File: config.mk
export PLATFORM = asap7
export DESIGN_NAME = pixel_stream_reader
export DESIGN_NICKNAME = d
export VERILOG_FILES = /design/src/rtl/pix_pkg.sv /design/src/rtl/pix_skid_buf.sv /design/src/rtl/pixel_stream_reader.sv
export SDC_FILE = /design/constraint.sdc
export NUM_CORES = 1
export LEC_CHECK = 0
export BUFFER_PORTS_ARGS = -buffer_cell BUFx4_ASAP7_75t_R
export CORE_MARGIN = 2
export CORE_UTILIZATION = 40
export CORNER = BC
export CTS_CLUSTER_DIAMETER = 5
export CTS_CLUSTER_SIZE = 16
export DETAILED_ROUTE_END_ITERATION = 6
export PLACE_DENSITY = 0.74
export SETUP_SLACK_MARGIN = 5.0
export SLEW_MARGIN = 0
export SYNTH_ARGS = -nofsm -noshare
export SYNTH_HDL_FRONTEND = slang
export SYNTH_SLANG_ARGS = --single-unit
File: constraint.sdc
# times in ps, capacitances in fF
create_clock -name clk -period 510 [get_ports clk]
set_input_delay 51 -clock clk [delete_from_list [all_inputs] [get_ports clk]]
set_output_delay 51 -clock clk [all_outputs]
set_load 5 [all_outputs]
File: src/rtl/pix_pkg.sv
// rtl/pix_pkg.sv - shared widths, word types and reader FSM states
package pix_pkg;

    localparam int PIX_W  = 8;
    localparam int DATA_W = 32;

    typedef logic [PIX_W-1:0]  pix_t;
    typedef logic [DATA_W-1:0] word_t;

    typedef enum logic [1:0] {
        IDLE  = 2'd0,
        RUN   = 2'd1,
        DRAIN = 2'd2,
        DONE  = 2'd3
    } rd_state_t;

endpackage

File: src/rtl/pix_skid_buf.sv
// rtl/pix_skid_buf.sv - two-entry register FIFO absorbing read latency under backpressure
module pix_skid_buf
    import pix_pkg::*;
#(
    parameter int WIDTH = PIX_W
) (
    input  logic             clk,
    input  logic             rst,
    input  logic             push,
    input  logic [WIDTH-1:0] din,
    input  logic             pop,
    output logic [WIDTH-1:0] head,
    output logic [1:0]       occ
);

    logic [WIDTH-1:0] entry0;
    logic [WIDTH-1:0] entry1;
    logic             do_pop;

    // A pop against an empty buffer is meaningless, so it is dropped here.
    assign do_pop = pop && (occ != 2'd0);
    assign head   = entry0;

    // entry0 is always the head; entry1 only holds data while occ==2.
    always_ff @(posedge clk) begin
        if (rst) begin
            entry0 <= '0;
            entry1 <= '0;
            occ    <= 2'd0;
        end else begin
            case ({push, do_pop})
                2'b10: begin
                    if (occ == 2'd0) begin
                        entry0 <= din;
                    end else begin
                        entry1 <= din;
                    end
                    occ <= occ + 2'd1;
                end
                2'b01: begin
                    entry0 <= entry1;
                    occ    <= occ - 2'd1;
                end
                2'b11: begin
                    if (occ == 2'd1) begin
                        entry0 <= din;
                    end else begin
                        entry0 <= entry1;
                        entry1 <= din;
                    end
                end
                default: begin
                end
            endcase
        end
    end

    // The reader's issue rule must never let a third pixel arrive while two are held.
    no_overflow: assert property (@(posedge clk) disable iff (rst)
        !(push && !do_pop && (occ == 2'd2)));

endmodule

File: src/rtl/pixel_stream_reader.sv
// rtl/pixel_stream_reader.sv - streams one frame of pixels from a synchronous memory as 32-bit words
module pixel_stream_reader #(
    parameter int PIX_COUNT = 11,
    parameter int ADDR_W    = 4,
    parameter int PIX_W     = pix_pkg::PIX_W,
    parameter int DATA_W    = pix_pkg::DATA_W
) (
    input  logic              clk,
    input  logic              rst,
    input  logic              start,
    output logic              mem_rd_en,
    output logic [ADDR_W-1:0] mem_addr,
    input  logic [PIX_W-1:0]  mem_rdata,
    output logic [DATA_W-1:0] out_data,
    output logic              out_valid,
    input  logic              out_ready,
    output logic              out_last,
    output logic              busy,
    output logic              done
);

    localparam logic [ADDR_W-1:0] LAST_IDX = ADDR_W'(PIX_COUNT - 1);

    pix_pkg::rd_state_t state;

    logic [ADDR_W-1:0] rd_addr;
    logic [ADDR_W-1:0] out_idx;
    logic              inflight;
    logic              xfer;
    logic [1:0]        occ;
    logic [2:0]        level;
    logic [PIX_W-1:0]  head;

    pix_skid_buf #(
        .WIDTH (PIX_W)
    ) u_skid (
        .clk  (clk),
        .rst  (rst),
        .push (inflight),
        .din  (mem_rdata),
        .pop  (xfer),
        .head (head),
        .occ  (occ)
    );

    assign out_valid = (occ != 2'd0);
    assign out_data  = DATA_W'(head);
    assign out_last  = out_valid && (out_idx == LAST_IDX);
    assign xfer      = out_valid && out_ready;
    assign mem_addr  = rd_addr;

    // Pixels held plus the one still coming back from memory.
    assign level = {1'b0, occ} + {2'b00, inflight};

    // Issue a read only when the skid buffer is guaranteed room for its data.
    always_comb begin
        mem_rd_en = 1'b0;
        if (state == pix_pkg::RUN) begin
            mem_rd_en = (level < 3'd2) || ((level == 3'd2) && xfer);
        end
    end

    // Frame FSM with read address, output index, in-flight flag and status outputs.
    always_ff @(posedge clk) begin
        if (rst) begin
            state    <= pix_pkg::IDLE;
            rd_addr  <= '0;
            out_idx  <= '0;
            inflight <= 1'b0;
            busy     <= 1'b0;
            done     <= 1'b0;
        end else begin
            inflight <= mem_rd_en;
            done     <= 1'b0;
            if (xfer) begin
                out_idx <= out_idx + ADDR_W'(1);
            end
            case (state)
                pix_pkg::IDLE: begin
                    if (start) begin
                        state   <= pix_pkg::RUN;
                        rd_addr <= '0;
                        out_idx <= '0;
                        busy    <= 1'b1;
                    end
                end
                pix_pkg::RUN: begin
                    if (mem_rd_en) begin
                        if (rd_addr == LAST_IDX) begin
                            state <= pix_pkg::DRAIN;
                        end else begin
                            rd_addr <= rd_addr + ADDR_W'(1);
                        end
                    end
                end
                pix_pkg::DRAIN: begin
                    if (xfer && out_last) begin
                        state <= pix_pkg::DONE;
                        busy  <= 1'b0;
                        done  <= 1'b1;
                    end
                end
                pix_pkg::DONE: begin
                    state   <= pix_pkg::IDLE;
                    rd_addr <= '0;
                end
                default: begin
                    state <= pix_pkg::IDLE;
                end
            endcase
        end
    end

endmodule
File: asap7_excerpts/config.mk
# From asap7/config.mk (excerpt)
# The design's config.mk overrides what is set with ?=.
export DONT_USE_CELLS          = *x1p*_ASAP7* *xp*_ASAP7*
export DONT_USE_CELLS          += SDF* ICG*
export IO_PLACER_H             ?= M4
export IO_PLACER_V             ?= M5
export MIN_ROUTING_LAYER       ?= M2
export MIN_CLK_ROUTING_LAYER   ?= M4
export MAX_ROUTING_LAYER       ?= M7
File: asap7_excerpts/tech.lef
# From asap7/lef/asap7_tech_1x_201209.lef (excerpt)
LAYER M2
  TYPE ROUTING ;
  DIRECTION HORIZONTAL ;
  WIDTH 0.018 ;
  PITCH 0.045 0.036 ;
END M2
LAYER M3
  TYPE ROUTING ;
  DIRECTION VERTICAL ;
  PITCH 0.036 ;
  WIDTH 0.018 ;
END M3
LAYER M4
  TYPE ROUTING ;
  DIRECTION HORIZONTAL ;
  PITCH 0.048 ;
  WIDTH 0.024 ;
END M4
LAYER M5
  TYPE ROUTING ;
  DIRECTION VERTICAL ;
  PITCH 0.048 ;
  WIDTH 0.024 ;
END M5
LAYER M6
  TYPE ROUTING ;
  DIRECTION HORIZONTAL ;
  PITCH 0.064 ;
  WIDTH 0.032 ;
END M6
LAYER M7
  TYPE ROUTING ;
  DIRECTION VERTICAL ;
  PITCH 0.064 ;
  WIDTH 0.032 ;
  TYPE ROUTING ;
  DIRECTION VERTICAL ;
END M7
# From asap7/lef/asap7sc7p5t_28_R_1x_220121a.lef (excerpt)
SITE asap7sc7p5t
  CLASS CORE ;
  SIZE 0.054 BY 0.270 ;
END asap7sc7p5t
File: asap7_excerpts/setRC.tcl
# From asap7/setRC.tcl (excerpt)
# Resistance in kohm and capacitance in fF, per um of wire. Final timing uses extracted values instead.
set_layer_rc -layer M2 -resistance 4.62311E-02 -capacitance 1.84542E-01
set_layer_rc -layer M3 -resistance 3.63251E-02 -capacitance 1.53955E-01
set_layer_rc -layer M4 -resistance 2.03083E-02 -capacitance 1.89434E-01
set_layer_rc -layer M5 -resistance 1.93005E-02 -capacitance 1.71593E-01
set_layer_rc -layer M6 -resistance 1.18619E-02 -capacitance 1.76146E-01
set_layer_rc -layer M7 -resistance 1.25311E-02 -capacitance 1.47030E-01
set_wire_rc -signal -resistance 3.23151E-02 -capacitance 1.73323E-01
set_wire_rc -clock -resistance 5.13971E-02 -capacitance 1.44549E-01
File: asap7_excerpts/cells.lib
/* Parts of the Liberty data used for synthesis and timing (excerpt, values as in the source).
   Cells: for some kinds of gate, the type with the most total area after synthesis of the first
   run. It also covers part of the worst setup path after synthesis of the first run. Delay tables
   are given for some arcs of that path, cut to the rows and columns near its slews and loads. Where
   several tables fit an arc's edges, the slowest sets its delay; tables that set no delay on this
   path are left out. All files have the units and conditions of the first. Everything else is left
   out. */
/* asap7/lib/NLDM/asap7sc7p5t_AO_RVT_FF_nldm_211120.lib.gz */
library (asap7sc7p5t_AO_RVT_FF_nldm_211120) {
  delay_model : table_lookup;
  capacitive_load_unit (1,ff);
  leakage_power_unit : "1pW";
  time_unit : "1ps";
  voltage_unit : "1V";
  nom_temperature : 0;
  nom_voltage : 0.77;
  operating_conditions (PVT_0P77V_0C) {
    process : 1;
    temperature : 0;
    voltage : 0.77;
  }
  lu_table_template (delay_template_7x7_x1) {
    variable_1 : input_net_transition;
    variable_2 : total_output_net_capacitance;
  }
  cell (AO21x1_ASAP7_75t_R) {
    area : 0.08748;
    pin (Y) {
      direction : output;
      function : "(A1 * A2) + (B)";
      timing () {
        related_pin : "B";
        timing_sense : positive_unate;
        timing_type : combinational;
        when : "(!A1 * A2)";
        cell_rise (delay_template_7x7_x1) {
          index_1 ("40, 80");
          index_2 ("1.44, 2.88, 5.76");
          values ( \
            "18.9545, 22.9151, 30.5959", \
            "22.5761, 26.5879, 34.2678" \
          );
        }
      }
    }
    pin (A1) {
      direction : input;
      capacitance : 0.620008;
    }
    pin (A2) {
      direction : input;
      capacitance : 0.634173;
    }
    pin (B) {
      direction : input;
      capacitance : 0.634463;
    }
  }
}
/* asap7/lib/NLDM/asap7sc7p5t_INVBUF_RVT_FF_nldm_220122.lib.gz */
library (asap7sc7p5t_INVBUF_RVT_FF_nldm_211120) {
  lu_table_template (delay_template_7x7_x1) {
    variable_1 : input_net_transition;
    variable_2 : total_output_net_capacitance;
  }
  cell (BUFx2_ASAP7_75t_R) {
    area : 0.0729;
    leakage_power () {
      value : 86.9786;
    }
    pin (Y) {
      direction : output;
      function : "A";
    }
    pin (A) {
      direction : input;
      capacitance : 0.577042;
    }
  }
  cell (INVx1_ASAP7_75t_R) {
    area : 0.04374;
    pin (Y) {
      direction : output;
      function : "!A";
      timing () {
        related_pin : "A";
        timing_sense : negative_unate;
        timing_type : combinational;
        cell_rise (delay_template_7x7_x1) {
          index_1 ("10, 20");
          index_2 ("1.44, 2.88, 5.76, 11.52");
          values ( \
            "8.77241, 12.5882, 20.1878, 35.2695", \
            "11.5546, 16.0743, 23.6779, 38.7117" \
          );
        }
      }
    }
    pin (A) {
      direction : input;
      capacitance : 0.683716;
    }
  }
}
/* asap7/lib/NLDM/asap7sc7p5t_OA_RVT_FF_nldm_211120.lib.gz */
library (asap7sc7p5t_OA_RVT_FF_nldm_211120) {
  lu_table_template (delay_template_7x7_x1) {
    variable_1 : input_net_transition;
    variable_2 : total_output_net_capacitance;
  }
  cell (OA211x2_ASAP7_75t_R) {
    area : 0.11664;
    leakage_power () {
      value : 109.87;
    }
    pin (Y) {
      direction : output;
      function : "(A1 * B * C) + (A2 * B * C)";
    }
    pin (A1) {
      direction : input;
      capacitance : 0.541166;
    }
    pin (A2) {
      direction : input;
      capacitance : 0.570419;
    }
    pin (B) {
      direction : input;
      capacitance : 0.437017;
    }
    pin (C) {
      direction : input;
      capacitance : 0.447261;
    }
  }
  cell (OAI21x1_ASAP7_75t_R) {
    area : 0.11664;
    pin (Y) {
      direction : output;
      function : "(!A1 * !A2) + (!B)";
      timing () {
        related_pin : "B";
        timing_sense : negative_unate;
        timing_type : combinational;
        when : "(!A1 * A2)";
        cell_fall (delay_template_7x7_x1) {
          index_1 ("10, 20, 40");
          index_2 ("1.44, 2.88, 5.76, 11.52");
          values ( \
            "9.36725, 12.2977, 18.1639, 29.6751", \
            "11.7389, 15.2334, 21.1872, 32.652", \
            "14.8063, 19.3571, 26.8192, 38.8282" \
          );
        }
      }
    }
    pin (A1) {
      direction : input;
      capacitance : 1.23921;
    }
    pin (A2) {
      direction : input;
      capacitance : 1.07892;
    }
    pin (B) {
      direction : input;
      capacitance : 1.37889;
    }
  }
}
/* asap7/lib/NLDM/asap7sc7p5t_SIMPLE_RVT_FF_nldm_211120.lib.gz */
library (asap7sc7p5t_SIMPLE_RVT_FF_nldm_250407) {
  lu_table_template (delay_template_7x7) {
    variable_1 : input_net_transition;
    variable_2 : total_output_net_capacitance;
  }
  cell (OR3x1_ASAP7_75t_R) {
    area : 0.08748;
    pin (Y) {
      direction : output;
      function : "(A) + (B) + (C)";
      timing () {
        related_pin : "C";
        timing_sense : positive_unate;
        timing_type : combinational;
        cell_fall (delay_template_7x7) {
          index_1 ("10, 20, 40");
          index_2 ("1.44, 2.88");
          values ( \
            "23.1986, 27.4568", \
            "24.8895, 29.1497", \
            "27.5249, 31.9081" \
          );
        }
      }
    }
    pin (A) {
      direction : input;
      capacitance : 0.653695;
    }
    pin (B) {
      direction : input;
      capacitance : 0.613187;
    }
    pin (C) {
      direction : input;
      capacitance : 0.646268;
    }
  }
}
/* asap7/lib/NLDM/asap7sc7p5t_SEQ_RVT_FF_nldm_220123.lib */
library (asap7sc7p5t_SEQ_RVT_FF_nldm_220123) {
  lu_table_template (delay_template_7x7) {
    variable_1 : input_net_transition;
    variable_2 : total_output_net_capacitance;
  }
  cell (DFFHQNx1_ASAP7_75t_R) {
    area : 0.2916;
    leakage_power () {
      value : 150.698;
    }
    pin (QN) {
      direction : output;
      function : "IQN";
      timing () {
        related_pin : "CLK";
        timing_sense : non_unate;
        timing_type : rising_edge;
        cell_rise (delay_template_7x7) {
          index_1 ("5, 10");
          index_2 ("5.76, 11.52");
          values ( \
            "51.6495, 67.6078", \
            "53.2093, 69.1807" \
          );
        }
      }
    }
    pin (CLK) {
      direction : input;
      capacitance : 0.52201;
    }
    pin (D) {
      direction : input;
      capacitance : 0.62135;
    }
    ff (IQN,IQNN) {
      clocked_on : "CLK";
      next_state : "!D";
    }
  }
}
Use of the excerpt's cells after synthesis of the first run
{"cell": "DFFHQNx1", "n": 31, "area_um2": 9.040}
{"cell": "BUFx2", "n": 34, "area_um2": 2.479}
{"cell": "OA211x2", "n": 17, "area_um2": 1.983}
{"cell": "AO21x1", "n": 16, "area_um2": 1.400}
{"cell": "INVx1", "n": 32, "area_um2": 1.400}
{"cell": "OAI21x1", "n": 4, "area_um2": 0.467}
{"cell": "OR3x1", "n": 4, "area_um2": 0.350}
{"cell": "types not in the excerpt (19)", "n": 70, "area_um2": 7.377}
{"cell": "total", "n": 208, "area_um2": 24.494}

Cell delays on the worst setup path before layout of the first run
Ideal clock, no wire load.
{"block": "synth_launch", "kind": "reg2out", "launch_clock_arrival_ps": 0.0}
{"cell": "DFFHQNx1", "pins": "CLK -> QN", "edge_in_out": "rise -> rise", "input_slew_ps": 0.0, "fanout": 6, "load_fF": 6.13, "arc_delay_ps": 51.1}
{"cell": "AO21x1", "pins": "B -> Y", "edge_in_out": "rise -> rise", "input_slew_ps": 44.1, "fanout": 2, "load_fF": 2.47, "arc_delay_ps": 22.2}
{"cell": "OAI21x1", "pins": "B -> Y", "edge_in_out": "rise -> fall", "input_slew_ps": 17.8, "fanout": 4, "load_fF": 3.30, "arc_delay_ps": 15.5}
{"cell": "OR3x1", "pins": "C -> Y", "edge_in_out": "fall -> fall", "input_slew_ps": 20.9, "fanout": 3, "load_fF": 2.40, "arc_delay_ps": 27.9}
{"cell": "INVx1", "pins": "A -> Y", "edge_in_out": "fall -> rise", "input_slew_ps": 16.7, "fanout": 1, "load_fF": 5.00, "arc_delay_ps": 20.5}
{"block": "synth_capture", "arrival_time_ps": 137.1, "t_required_ps": 459.0, "slack_ps": 321.9}

==> results of run 1 <==
## path summary, 6_finish.rpt
| path | endpoint | cells after the start |
|---|---|---|
| setup / recovery | mem_rd_en | 5 |
| hold / removal | mem_addr[0]$_SDFFE_PP0P_ | 2 |
| setup reg to reg | u_skid.head[6]$_SDFFE_PP0P_ | 5 |
| hold reg to reg | mem_addr[1]$_SDFFE_PP0P_ | 2 |
## cell usage in the layout, fill, tap and decap left out, types with 6 or more instances in the layout
cell      netlist  layout
INVx1          32      32
DFFHQNx1       31      31
BUFx4           0      28
TIELOx1         1      24
OA211x2        17      17
AO21x1         16      16
NOR2x1         13      13
NAND2x1        13      13
OA21x2         11      11
BUFx2          34       7
AND2x2          6       6
## report_power, final
group	internal (mW)	total (mW)	switching, mW
sequential	0.0992	0.105	0.00589
combinational	0.0257	0.0589	0.0332
clock	0.0313	0.0629	0.0315
## worst register-to-register path: cells and delay by family (launching register included)
family | cells | stage delay, ps
flops | 1 | 62
compound gates | 3 | 110
simple gates | 2 | 36
## sequential cells by signal (all words and copies together) (netlist names)
signal and cells:
busy 1, u_skid.entry1 8, mem_addr 4, u_skid.head 8, done 1, state 2
u_skid.occ 2, out_idx 4, inflight 1
## metal layers
| metal | part of all wire (%) | GRT usage (%) | wire length [um] |
|---|---|---|---|
| M7 | 0 | 0 | 0 |
| M6 | 0 | 0 | 0 |
| M5 | 5.2 | 1.48 | 24 |
| M4 | 9.6 | 2.20 | 44 |
| M3 | 44 | 7.42 | 201 |
| M2 | 41 | 8.61 | 187 |
## cell families after synthesis
family          after synthesis  synth area share [%]
compound gates               54                  24.0
xor+xnor                      5                  3.27
buf+inv                      68                  17.0
flops                        31                  36.9
other cells                   1                 0.179
simple gates                 49                  18.6
## area by class of cell
type / count / share of cell area (%)
inverter: 32 / 5.01
clock buffer: 8 / 2.66
tie: 24 / 3.75
tap: 56 / 5.84
multi-input combinational: 108 / 40.2
timing repair buffer: 28 / 10.2
sequential: 31 / 32.3
==> results.md, run 1 <==
- For this design, the slowest cell found on the critical path is DFFHQNx1.
- After clock tree synthesis, the flow added hold-fix buffers numbering 0.
- Between clock sinks in the finished design, the worst skew comes to 2.74 ps.
- BUFx2 is the most common cell in the netlist.
- Along the worst path, the maximum fanout reaches 6.
- CTS built an H-tree with a depth of 2.
- For this run, the top clock speed supported by timing is 4050 MHz.
- The area used by multi-input combinational logic is 11.2 um^2.
- Across all hold checks on the routed design, the worst slack comes to 26.4 ps.
- The worst setup path is launched from a flip-flop.
- The tightest min-delay check is of the input pin to flip-flop type.
- The clock slew seen by the registers of the worst setup and hold paths is 22 ps.
- After detailed placement, the total cell area comes to 27.2 um^2.
- After layout, the minimum clock period comes to 247 ps.
- The worst pin sits at a relative slew slack of 68.8%.
- The startpoint of the worst hold path is rst.
- The worst-case register-to-register setup slack is 303 ps.
- On the worst path, the slowest cell contributes a delay of 59 ps.
- The total number of vias is 1616.
- The dominant register cell in the synthesized netlist is DFFHQNx1.
- The final antenna diode count is 0.
- The async set or reset register ratio after synthesis is 0%.
- Dividing the detail-routed via count by the number of cells gives 5.63.
- Counting tap cells, the placed design contains a total of 279 instances.
- Setup repair after global routing left no endpoint under its margin.
- The number of max-slew violations in the final report is 0.
- The layout filler cell count is 318.
- The final critical-path share of the clock period is 48.4%.
- Prior to clock tree synthesis, the placed netlist has a worst setup slack of 285 ps.
- The initial standard-cell utilization of the core is 42.0%.
- The total iterations of the first detailed-routing run is 3.
- The number of buffers and inverters on the critical path is 2.
- From bottom edge to top edge, the die measures 11.8 um.
- The clock tree from TritonCTS is done.
- The share of synthesized area occupied by flip-flops and latches is 36.9%.
- The DRC marker count from the first detailed-route iteration is 39.
- Clock tree synthesis found a total of 31 sinks.
- The quantity of gates resized following cts is 0.
- Total power for the finished layout comes to 0.227 mW.
- The final weighted congestion of routability-driven global placement is 0.512.
- At the pin with the least slew margin, the transition time is 99.7 ps.
- The power density relative to cell area is 8110 mW/mm^2.
- In the post-synthesis netlist, the biggest area contributors are DFFHQNx1 37%, BUFx2 10%, OA211x2 8.1%, AO21x1 5.7%, INVx1 5.7%.
- The kind of end point of the critical path is an output pin.
- The total track usage is 4.01%.
- The largest total area in the synthesized netlist belongs to DFFHQNx1.
- The cell sitting at the root of the clock tree is a BUFx2.
- Traced cell by cell, the critical path runs through AO21x1 -> OAI21x1 -> OR3x1 -> INVx1 -> BUFx4.
- The post-route core utilization is 47.9%.
- The number of buffers inserted to repair setup after CTS is 0.
- Counting distinct cell types in the post-synthesis netlist gives 26.
- In this run the static leakage power is 16.4 nW.
- The I/O pin total is 53.
- Excluding fillers, the count of instances in the completed layout stands at 287.
- The combined area of all synthesized cells is 24.5 um^2.
- The first global-routing pass estimated 731 um of wire.
- The critical path is of the flip-flop to output pin type.
- The count of unresolved DRC violations after routing is 0.
- The number of cells produced by synthesis is 208.
- The die area is 140 um^2.
- The number of input and output port buffers inserted is 28.
- The flow ran to the end, and the final reports show no timing, DRC or antenna violations.
- The number of global-route vias before repair is 1555.
- The horizontal die dimension is 11.8 um.
- The count of nets left with antenna violations once routing finished came out at 0.
- On the critical path the largest part of the delay comes from flip-flops.
- Buffers inserted during clock tree synthesis total 5.
- The register bit total from synthesis is 31.
- After detailed routing, the average wire length per cell comes to 1.60 um.
- The beginning of the worst register-to-register path is u_skid.occ[0]$_SDFFE_PP0P_.
- For the worst setup path, the data required time is 459 ps.
- In the final design database the tool counted 242 nets.
- The sequential cells in the finished layout cover a total of 9.04 um^2.
- The area growth from synthesis to layout is 14.2%.
- Entering global routing, the biggest net connects 22 pins.
- At the worst endpoint, the arrival time is 196 ps.
- The number of synthesis warnings is 1.
- In the post-route analysis, the smallest setup slack over all paths is 263 ps.
- The accumulated negative setup slack is 0 ps.
- The max-cap violation count is 0.
- In this run the worst setup path begins at u_skid.occ[1]$_SDFFE_PP0P_.
- The region available for standard cell placement spans 58.4 um^2.
- After synthesis, the most frequently instantiated cells are 34 x BUFx2, 32 x INVx1, 31 x DFFHQNx1, 17 x OA211x2, 16 x AO21x1.
- The final wirelength is 458 um.
- The maximum buffer depth of the clock tree is 2.
- A synthesized cell averages 0.118 um^2.
- The share of post-route cells with drive strength above 1 is 34.2%.
- The wire-length estimate of the detail-placed layout is 356 um.
- The clock network latency to the later pin of the worst-skew pair is 37 ps.
- The finished cells cover 28.0 um^2.
- The final count of hold timing violations is 0.
- In this run the biggest area consumer among cell types represents 36.9% of the synthesized area.
- The total congestion overflow is 0.
- The floorplan has 28 rows.
- The worst IR drop on VDD is 1.83 mV.
- Setup violations remaining at the end of the flow were counted as 0.
Power figures use the tool's default switching activity.
==> run 2: changes to the inputs <==
--- a/config.mk
+++ b/config.mk
@@ -5,6 +5,7 @@
 export SDC_FILE = /design/constraint.sdc
 export NUM_CORES = 1
 export LEC_CHECK = 0
+export ABC_AREA = 1
 export BUFFER_PORTS_ARGS = -buffer_cell BUFx4_ASAP7_75t_R
 export CORE_MARGIN = 2
 export CORE_UTILIZATION = 40
@@ -12,7 +13,7 @@
 export CTS_CLUSTER_DIAMETER = 5
 export CTS_CLUSTER_SIZE = 16
 export DETAILED_ROUTE_END_ITERATION = 6
-export PLACE_DENSITY = 0.74
+export PLACE_DENSITY = 0.73
 export SETUP_SLACK_MARGIN = 5.0
 export SLEW_MARGIN = 0
 export SYNTH_ARGS = -nofsm -noshare
==> constraint.sdc (replaced) <==
# times in ps, capacitances in fF
create_clock -name clk -period 250 [get_ports clk]
set_input_delay 25 -clock clk [delete_from_list [all_inputs] [get_ports clk]]
set_output_delay 25 -clock clk [all_outputs]
set_load 5 [all_outputs]
==> run 2 against run 1 <==
Effect of this change:
- sequential share of layout area down 2.0 points
- die area up 4.5%
- highest routed layer unchanged
- final area up 6.6%
- synthesized area is 6.8% higher
- first-iteration DRC count is 10% lower
- non-clock buffer count did not move
- global-route usage down 0.061 points
- utilization fell by 0.28 points
- clock skew about the same
- routed wire length rose by 1.3%
- critical endpoint unchanged
==> results.md, run 2 <==
- The slowest stage of the critical path is the DFFHQNx1 cell.
- The cell leakage power is 16.8 nW (+2.3%).
- The portion of synthesized cell area occupied by the leading cell type is 34.5% (-2.4 points).
- The number of global-route vias before repair is 1647 (+5.9%).
- The clock sink total is 31 (unchanged).
- The number of setup violations in the final report came to 0 (unchanged).
- The most common cell after layout, fill and taps aside is DFFHQNx1.
- The slew of the pin with the lowest slew margin is 96.1 ps (-3.65 ps).
- The total placed cells including tap cells is 298 (+6.8%).
- The number of input and output port buffers inserted was 28 (unchanged).
- The worst setup path is captured at an output pin.
- The depth of the CTS H-tree is 2 (unchanged).
- Setup repair after global routing left no endpoint under its margin.
- The longest individual stage delay on the worst path was 60 ps (about the same).
- The async set or reset register ratio after synthesis is 0% (unchanged).
- The worst clock skew is 2.74 ps (+0.00136 ps).
- The commonest cells after synthesis are 31 x DFFHQNx1, 30 x BUFx2, 30 x INVx1, 27 x NOR2x1, 22 x AO21x1.
- The worst hold slack came to 7.92 ps (-18.5 ps).
- The area growth from synthesis to layout is 13.9%.
- The required time reported for the critical path endpoint is 225 ps (-234 ps).
- The arrival time at the worst endpoint is 202 ps (+6 ps).
- The smallest clock period supported by the final layout is computed as 227 ps.
- The worst IR drop on VDD came to 3.77 mV (+110%).
- The max-cap violation count was 0 (unchanged).
- The final weighted congestion of routability-driven global placement was 0.522 (+1.9%).
- STA classifies the critical path startpoint as a flip-flop.
- The share of synthesized area occupied by flip-flops and latches came to 34.5% (-2.4 points).
- The routed length per placed instance is 1.52 um (-5.0%).
- The total iterations of the first detailed-routing run was 2 (-1).
- The count of unresolved DRC violations after routing is 0 (unchanged).
- The beginning of the worst register-to-register path is u_skid.occ[0]$_SDFFE_PP0P_.
- The final worst-path setup slack is 23.2 ps (-240 ps).
- The number of vias per cell is 5.49 (-2.4%).
- The I/O pin total is 53 (unchanged).
- The number of buffers inserted to repair setup after CTS was 0 (unchanged).
- The maximum clock frequency is 4410 MHz.
- The global-route wire length before repair is 768 um (+5.1%).
- The final antenna diode count is 0 (unchanged).
- The most repeated cell in the gate-level netlist after synthesis is DFFHQNx1.
- The quantity of gates resized following cts is 0 (unchanged).
- The layout filler cell count is 335 (+5.3%).
- Of all cell types, the one taking the most synthesized area is DFFHQNx1.
- The final wirelength came to 464 um (+1.3%).
- The normalized max-slew margin was 70.0% (+1.1 points).
- The number of cells produced by synthesis is 223 (+7.2%).
- The maximum buffer depth of the clock tree is 2 (unchanged).
- The clock network latency to the later pin of the worst-skew pair is 37 ps (about the same).
- The startpoint of the worst hold path is rst.
- The cell row count is 29 (+3.6%).
- The core box area is 62.6 um^2 (+7.2%).
- The final count of hold timing violations was 0 (unchanged).
- The total track usage is 3.95% (-0.061 points).
- The number of synthesis warnings was 1 (unchanged).
- The number of distinct library cells after synthesis is 24 (-7.7%).
- The cell area reported after detailed placement is 29.0 um^2 (+6.6%).
- The post-route cell area is 29.8 um^2 (+6.6%).
- The minimum setup slack after placement is 50.5 ps (-235 ps).
- The number of buffers inserted by hold repair at cts is 0 (unchanged).
- The clock slew seen by the registers of the worst setup and hold paths is 22 ps (about the same).
- The number of cells in the finished layout apart from fillers is 306 (+6.6%).
- The number of routed nets with antenna violations is 0 (unchanged).
- The number of nets in the layout was 259 (+7.0%).
- The horizontal die dimension is 12.1 um (+2.2%).
- The die area was 146 um^2 (+4.5%).
- The critical path goes through NOR2x1 -> AOI21x1 -> NOR2x1 -> NOR2x1 -> BUFx4.
- The DRC marker count from the first detailed-route iteration was 35 (-10%).
- The root cell of the clock tree is BUFx2.
- The worst min-delay path category is input pin to flip-flop.
- The largest fanout of any net on the critical path came to 6 (unchanged).
- The floorplan die height is 12.1 um (+2.2%).
- The flow ran to the end, and the final reports show no timing, DRC or antenna violations.
- The largest net degree at the start of global routing is 18 (-18%).
- The initial standard-cell utilization of the core came to 41.8% (-0.14 points).
- The dominant register cell in the synthesized netlist is DFFHQNx1.
- Of the available clock period, the critical path in the final layout requires 90.7%.
- The critical path starts at u_skid.occ[0]$_SDFFE_PP0P_.
- The total number of vias is 1681 (+4.0%).
- The power density relative to cell area was 21700 mW/mm^2 (+170%).
- In the post-synthesis netlist, the biggest area contributors are DFFHQNx1 35%, NOR2x1 9.0%, AOI21x1 8.5%, BUFx2 8.4%, AO21x1 7.4%.
- The critical path is of the flip-flop to output pin type.
- The synthesized area per cell came to 0.117 um^2 (-0.34%).
- The most numerous cell type found on the critical path is NOR2x1.
- The clock tree from TritonCTS is done.
- The share of post-route cells with drive strength above 1 was 24.2% (-10 points).
- The combined area of all synthesized cells is 26.2 um^2 (+6.8%).
- The total congestion overflow is 0 (unchanged).
- The number of max-slew violations in the final report is 0 (unchanged).
- The HPWL after detailed placement came to 379 um (+6.6%).
- The accumulated negative setup slack is 0 ps (unchanged).
- The clock buffer count from CTS is 5 (unchanged).
- The register bit total from synthesis is 31 (unchanged).
- In the layout the commonest cells are 31 x DFFHQNx1, 30 x INVx1, 28 x BUFx4.
run 2: stage by stage:
| stage | total power, mW | utilization, % |
|---|---|---|
| after floorplan | 0.485 | - |
| after global placement | 0.523 | 46.4 |
| after detailed placement | 0.525 | 46.4 |
| after CTS | 0.652 | 47.6 |
| after global routing | 0.671 | 47.6 |
| final | 0.647 | 47.6 |
run 2: cells by family (layout without fill, tap and decap cells):
logic type      count (synthesis)  count (layout)  synth area share [%]
simple gates                   64              64                  24.2
other cells                     1              24                 0.167
flops                          31              31                  34.5
compound gates                 60              60                  24.2
xor+xnor                        2               2                  1.23
buf+inv                        65              67                  15.6
run 2: report_power, final:
part | switching [mW] | internal (mW)
Sequential | 0.0233 | 0.230
Clock | 0.0671 | 0.0655
Combinational | 0.164 | 0.0973
Total | 0.254 | 0.393
run 2: final cells by class:
| type | count | area, um^2 | share of cell area [%] |
|---|---|---|---|
| clock buffers | 7 | 0.714 | 2.40 |
| clock inverters | 1 | 0.0729 | 0.245 |
| flip-flops and latches | 31 | 9.04 | 30.3 |
| repair buffers | 28 | 2.86 | 9.59 |
| tie cells | 24 | 1.05 | 3.52 |
| multi-input cells | 126 | 13.0 | 43.6 |
| inverters | 31 | 1.37 | 4.60 |
| well taps | 58 | 1.69 | 5.68 |
run 2: worst paths after layout:
path                                                    end  slack (ps)  cells past startpoint
worst min register to register            busy$_SDFFE_PP0P_          44                      3
worst max-delay path                              mem_rd_en          23                      5
worst min-delay path                  state[1]$_SDFFE_PP0P_           8                      2
worst max register to register  u_skid.head[1]$_SDFFE_PP0P_          50                      6
run 2: per-layer routing:
metal  vias up  GRT usage, %  wire length [um]
M1         713             -                 -
M2         854          8.27               188
M3          85          7.32               205
M4          29          2.12                42
M5           0          1.68                27
M6           0             0                 0
M7           -             0                 0
run 2: critical path: cells and delay by family (launching register included):
family / cells / cell delay [ps]
compound gates: 1 / 17
buf+inv: 1 / 26
flops: 1 / 60
simple gates: 3 / 60
==> run 3: changes to the inputs <==
--- a/config.mk
+++ b/config.mk
@@ -6,16 +6,19 @@
 export NUM_CORES = 1
 export LEC_CHECK = 0
 export ABC_AREA = 1
-export BUFFER_PORTS_ARGS = -buffer_cell BUFx4_ASAP7_75t_R
+export CAP_MARGIN = 20
 export CORE_MARGIN = 2
 export CORE_UTILIZATION = 40
 export CORNER = BC
 export CTS_CLUSTER_DIAMETER = 5
 export CTS_CLUSTER_SIZE = 16
 export DETAILED_ROUTE_END_ITERATION = 6
-export PLACE_DENSITY = 0.73
+export DONT_BUFFER_PORTS = 1
+export PLACE_DENSITY = 0.66
 export SETUP_SLACK_MARGIN = 5.0
 export SLEW_MARGIN = 0
 export SYNTH_ARGS = -nofsm -noshare
 export SYNTH_HDL_FRONTEND = slang
+export SYNTH_HIERARCHICAL = 1
+export SYNTH_MINIMUM_KEEP_SIZE = 0
 export SYNTH_SLANG_ARGS = --single-unit
==> run 3 against run 2 <==
Effect of this change:
- sequential power up 2%
- flip-flop and latch count unchanged
- synthesized area up 19%
- power up 7.8%
- maximum frequency down 0.35%
- clock-buffer cell count up 1
- critical endpoint is now u_skid/head[1]$_SDFFE_PP0P_
- largest cell class unchanged
- largest power group unchanged
==> results.md, run 3 <==
- The clock slew seen by the registers of the worst setup and hold paths came to 22 ps (about the same).
- The number of routed nets with antenna violations was 0 (unchanged).
- The share of synthesized area occupied by flip-flops and latches is 29.1% (-5.5 points).
- The final wirelength is 583 um (+26%).
- Setup repair after global routing left no endpoint under its margin.
- The number of global-route vias before repair was 1876 (+14%).
- The number of max-slew violations in the final report is 0 (unchanged).
- The kind of critical path is flip-flop to flip-flop.
- The total congestion overflow came to 0 (unchanged).
- The maximum buffer depth of the clock tree came to 2 (unchanged).
- The cell row count is 32 (+10%).
- The register area is 9.04 um^2 (unchanged).
- The register bit total from synthesis is 31 (unchanged).
- The total number of vias is 2055 (+22%).
- The final count of hold timing violations was 0 (unchanged).
- The area used by multi-input combinational logic is 17.7 um^2 (+36%).
- STA classifies the critical path endpoint as a flip-flop.
- The total track usage was 4.39% (+0.44 points).
- Leaving out fill and tap cells, the most frequent cell in the layout is AOI21x1.
- The HPWL after detailed placement is 461 um (+22%).
- The cell taking the most area after synthesis is DFFHQNx1.
- The combined area of all synthesized cells came to 31.1 um^2 (+19%).
- The worst-case register-to-register setup slack is 22 ps (-28 ps).
- The final period demand of the worst path is 228 ps (+0.800 ps).
- The power density relative to cell area came to 20500 mW/mm^2 (-5.4%).
- The clock sink total came to 31 (unchanged).
- The clock buffer count from CTS came to 5 (unchanged).
- The quantity of gates resized following cts came to 0 (unchanged).
- The number of input and output port buffers inserted is 0 (-100%).
- The number of distinct library cells after synthesis is 29 (+21%).
- The total iterations of the first detailed-routing run is 3 (+1).
- The worst clock skew is 2.33 ps (-0.418 ps).
- The worst hold path stage count is 3 (+1).
- The DRC marker count from the first detailed-route iteration is 63 (+80%).
- The accumulated negative setup slack is 0 ps (unchanged).
- The number of cells produced by synthesis came to 263 (+18%).
- The floorplan die height is 12.8 um (+6.0%).
- The worst IR drop on VDD is 4.37 mV (+16%).
- The routed length per placed instance came to 1.67 um (+10%).
- The final antenna diode count was 0 (unchanged).
- In this run the most critical hold path is launched from mem_rdata[2].
- The run finished with clean final reports.
- The layout filler cell count is 398 (+19%).
- The core box area is 75.6 um^2 (+21%).
- The clock network latency to the later pin of the worst-skew pair is 37 ps (about the same).
- Among all stages on the critical path, the largest delay is contributed by DFFHQNx1.
- In the layout the commonest cells are 34 x AOI21x1, 32 x NAND2x1, 31 x DFFHQNx1.
- The largest net degree at the start of global routing was 19 (+1).
- The clock tree from TritonCTS is done.
- CTS placed an instance of BUFx2 at the clock tree root.
- The number of synthesis warnings is 33 (+32).
- The horizontal die dimension came to 12.8 um (+6.0%).
- The count of unresolved DRC violations after routing was 0 (unchanged).
- Compared with the post-synthesis result, the final layout area differs by 9.19%.
- The beginning of the worst register-to-register path is u_skid/occ[1]$_SDFFE_PP0P_.
- The number of vias per cell is 5.89 (+7.2%).
- The global-route wire length before repair is 939 um (+22%).
- By instance count, the cell type seen most on the critical path is INVx2.
- The number of nets in the layout is 296 (+14%).
- The number of setup violations in the final report is 0 (unchanged).
- The normalized max-slew margin came to 73.4% (+3.4 points).
- The maximum clock frequency is 4390 MHz (-0.35%).
- The initial standard-cell utilization of the core came to 41.1% (-0.68 points).
- The portion of synthesized cell area occupied by the leading cell type is 29.1% (-5.5 points).
- The arrival time at the worst endpoint came to 256 ps (+54 ps).
- By area the synthesized netlist is led by DFFHQNx1 29%, AOI21x1 13%, NAND2x1 9.0%, OAI21x1 6.8%, BUFx2 5.9%.
- Walking the worst path, the cells encountered are INVx6 -> INVx2 -> NAND2x2 -> NAND2x2 -> INVx2 -> INVx2 -> AOI21x1 -> NAND2x1 -> OR2x2 -> AOI21x1.
- The cell leakage power is 20.0 nW (+19%).
- Among all cell types in the netlist, the one instantiated most often is AOI21x1.
- The longest individual stage delay on the worst path is 51 ps (-9 ps).
- The share of post-route cells with drive strength above 1 was 26.3% (+2.1 points).
- The dominant register cell in the synthesized netlist is DFFHQNx1.
- The number of cells on the worst reg-to-reg path is 10 (+4).
- In this run the critical register-to-register path is captured at u_skid/head[1]$_SDFFE_PP0P_.
- The die area was 164 um^2 (+12%).
- The I/O pin total is 53 (unchanged).
- The async set or reset register ratio after synthesis is 0% (unchanged).
- The depth of the CTS H-tree is 2 (unchanged).
- The min-delay analysis places its worst path in the category input pin to flip-flop.
- The largest fanout of any net on the critical path came to 8 (+2).
- The required time reported for the critical path endpoint is 279 ps (+54 ps).
- The max-cap violation count is 0 (unchanged).
- The critical path startpoint category is a flip-flop.
- The slew of the pin with the lowest slew margin is 85.2 ps (-10.9 ps).
- The final weighted congestion of routability-driven global placement is 0.532 (+1.9%).
- The end point of the most critical hold path is u_skid/head[2]$_SDFFE_PP0P_.
- The final critical-path share of the clock period is 91.0% (+0.32 points).
- The overall power is 0.698 mW (+7.8%).
- The commonest cells after synthesis are 34 x AOI21x1, 32 x NAND2x1, 31 x DFFHQNx1, 27 x INVx1, 25 x BUFx2.
- The synthesized area per cell is 0.118 um^2 (+0.76%).
## run 3: cell count changes after synthesis, sizes merged, moves of 2 or more
cell,before,now
OA211,8,0
AND4,2,0
NOR3,0,2
AO21,22,11
OAI21,5,18
AND3,4,8
NOR2,27,22
NAND3,8,2
INV,31,36
OA21,5,16
BUF,34,29
NAND2,16,40
AOI21,19,34
## run 3: layout make-up
class | instances | area share [%]
Multi-Input combinational cell | 166 | 52.3
Sequential cell | 31 | 26.6
Inverter | 36 | 5.71
Tap cell | 64 | 5.50
Timing Repair Buffer | 20 | 4.85
Tie cell | 24 | 3.09
Clock buffer | 8 | 1.98
## run 3: cells by family (layout without fill, tap and decap cells)
| group | count (synthesis) | in the layout | share of synthesized area, % |
|---|---|---|---|
| buffers and inverters | 65 | 64 | 13.7 |
| other | 1 | 24 | 0.141 |
| flip-flops | 31 | 31 | 29.1 |
| XOR/XNOR | 2 | 2 | 1.08 |
| AO/OA/AOI/OAI | 81 | 81 | 29.0 |
| AND/OR/NAND/NOR | 83 | 83 | 27.0 |
## run 3: timing repair
action                                  in CTS  in global routing
hold buffers                                11                  0
endpoints found under the setup margin       0                  4
setup buffers                                0                  5
endpoints found under the hold margin       27                  0
## run 3: worst max-delay path by stage
stage,from,endpoint,slack [ps],cells after the start
after floorplan,u_skid/occ[0]$_SDFFE_PP0P_,u_skid/head[0]$_SDFFE_PP0P_,6,12
after global placement,u_skid/occ[1]$_SDFFE_PP0P_,u_skid/head[0]$_SDFFE_PP0P_,18,11
after detailed placement,u_skid/occ[1]$_SDFFE_PP0P_,u_skid/head[4]$_SDFFE_PP0P_,16,11
after CTS,u_skid/occ[1]$_SDFFE_PP0P_,u_skid/entry1[4]$_SDFFE_PP0P_,9,9
after global routing,u_skid/occ[1]$_SDFFE_PP0P_,u_skid/head[1]$_SDFFE_PP0P_,12,10
final,u_skid/occ[1]$_SDFFE_PP0P_,u_skid/head[1]$_SDFFE_PP0P_,22,10
## run 3: worst max-delay path: cells and delay by family (launching register included)
family	cells	cell delay [ps]
AO/OA/AOI/OAI	2	30
AND/OR/NAND/NOR	4	87
flip-flops	1	51
buffers and inverters	4	46
## run 3: where the power goes
group,leakage (nW),switching (mW),internal [mW],total (mW)
clock network,0.435,0.0664,0.0511,0.118
logic,14.4,0.229,0.0932,0.322
registers,5.09,0.0218,0.236,0.258
total,20.0,0.317,0.380,0.698
## run 3: routing by layer
metal	wire, um	share of wire (%)	up-vias	global-route usage [%]
M1	-	-	838	-
M4	63	11	35	2.59
M3	264	45	101	8.39
M6	0	0	0	0
M2	220	38	1081	8.97
M7	0	0	-	0
M5	35	6.0	0	1.54
## run 3: through the flow
step	hold WS [ps]	util (%)	instances	area, um^2	setup WS, ps
3_3_place_gp	23.3	42.3	325	32.0	18.0
6_report	0.645	44.9	349	34.0	22.4
4_1_cts	0.143	44.3	344	33.5	9.20
5_1_grt	0.0733	44.9	349	34.0	11.9
2_1_floorplan	30.6	-	286	32.1	6.09
3_5_place_dp	23.5	42.3	325	32.0	15.7
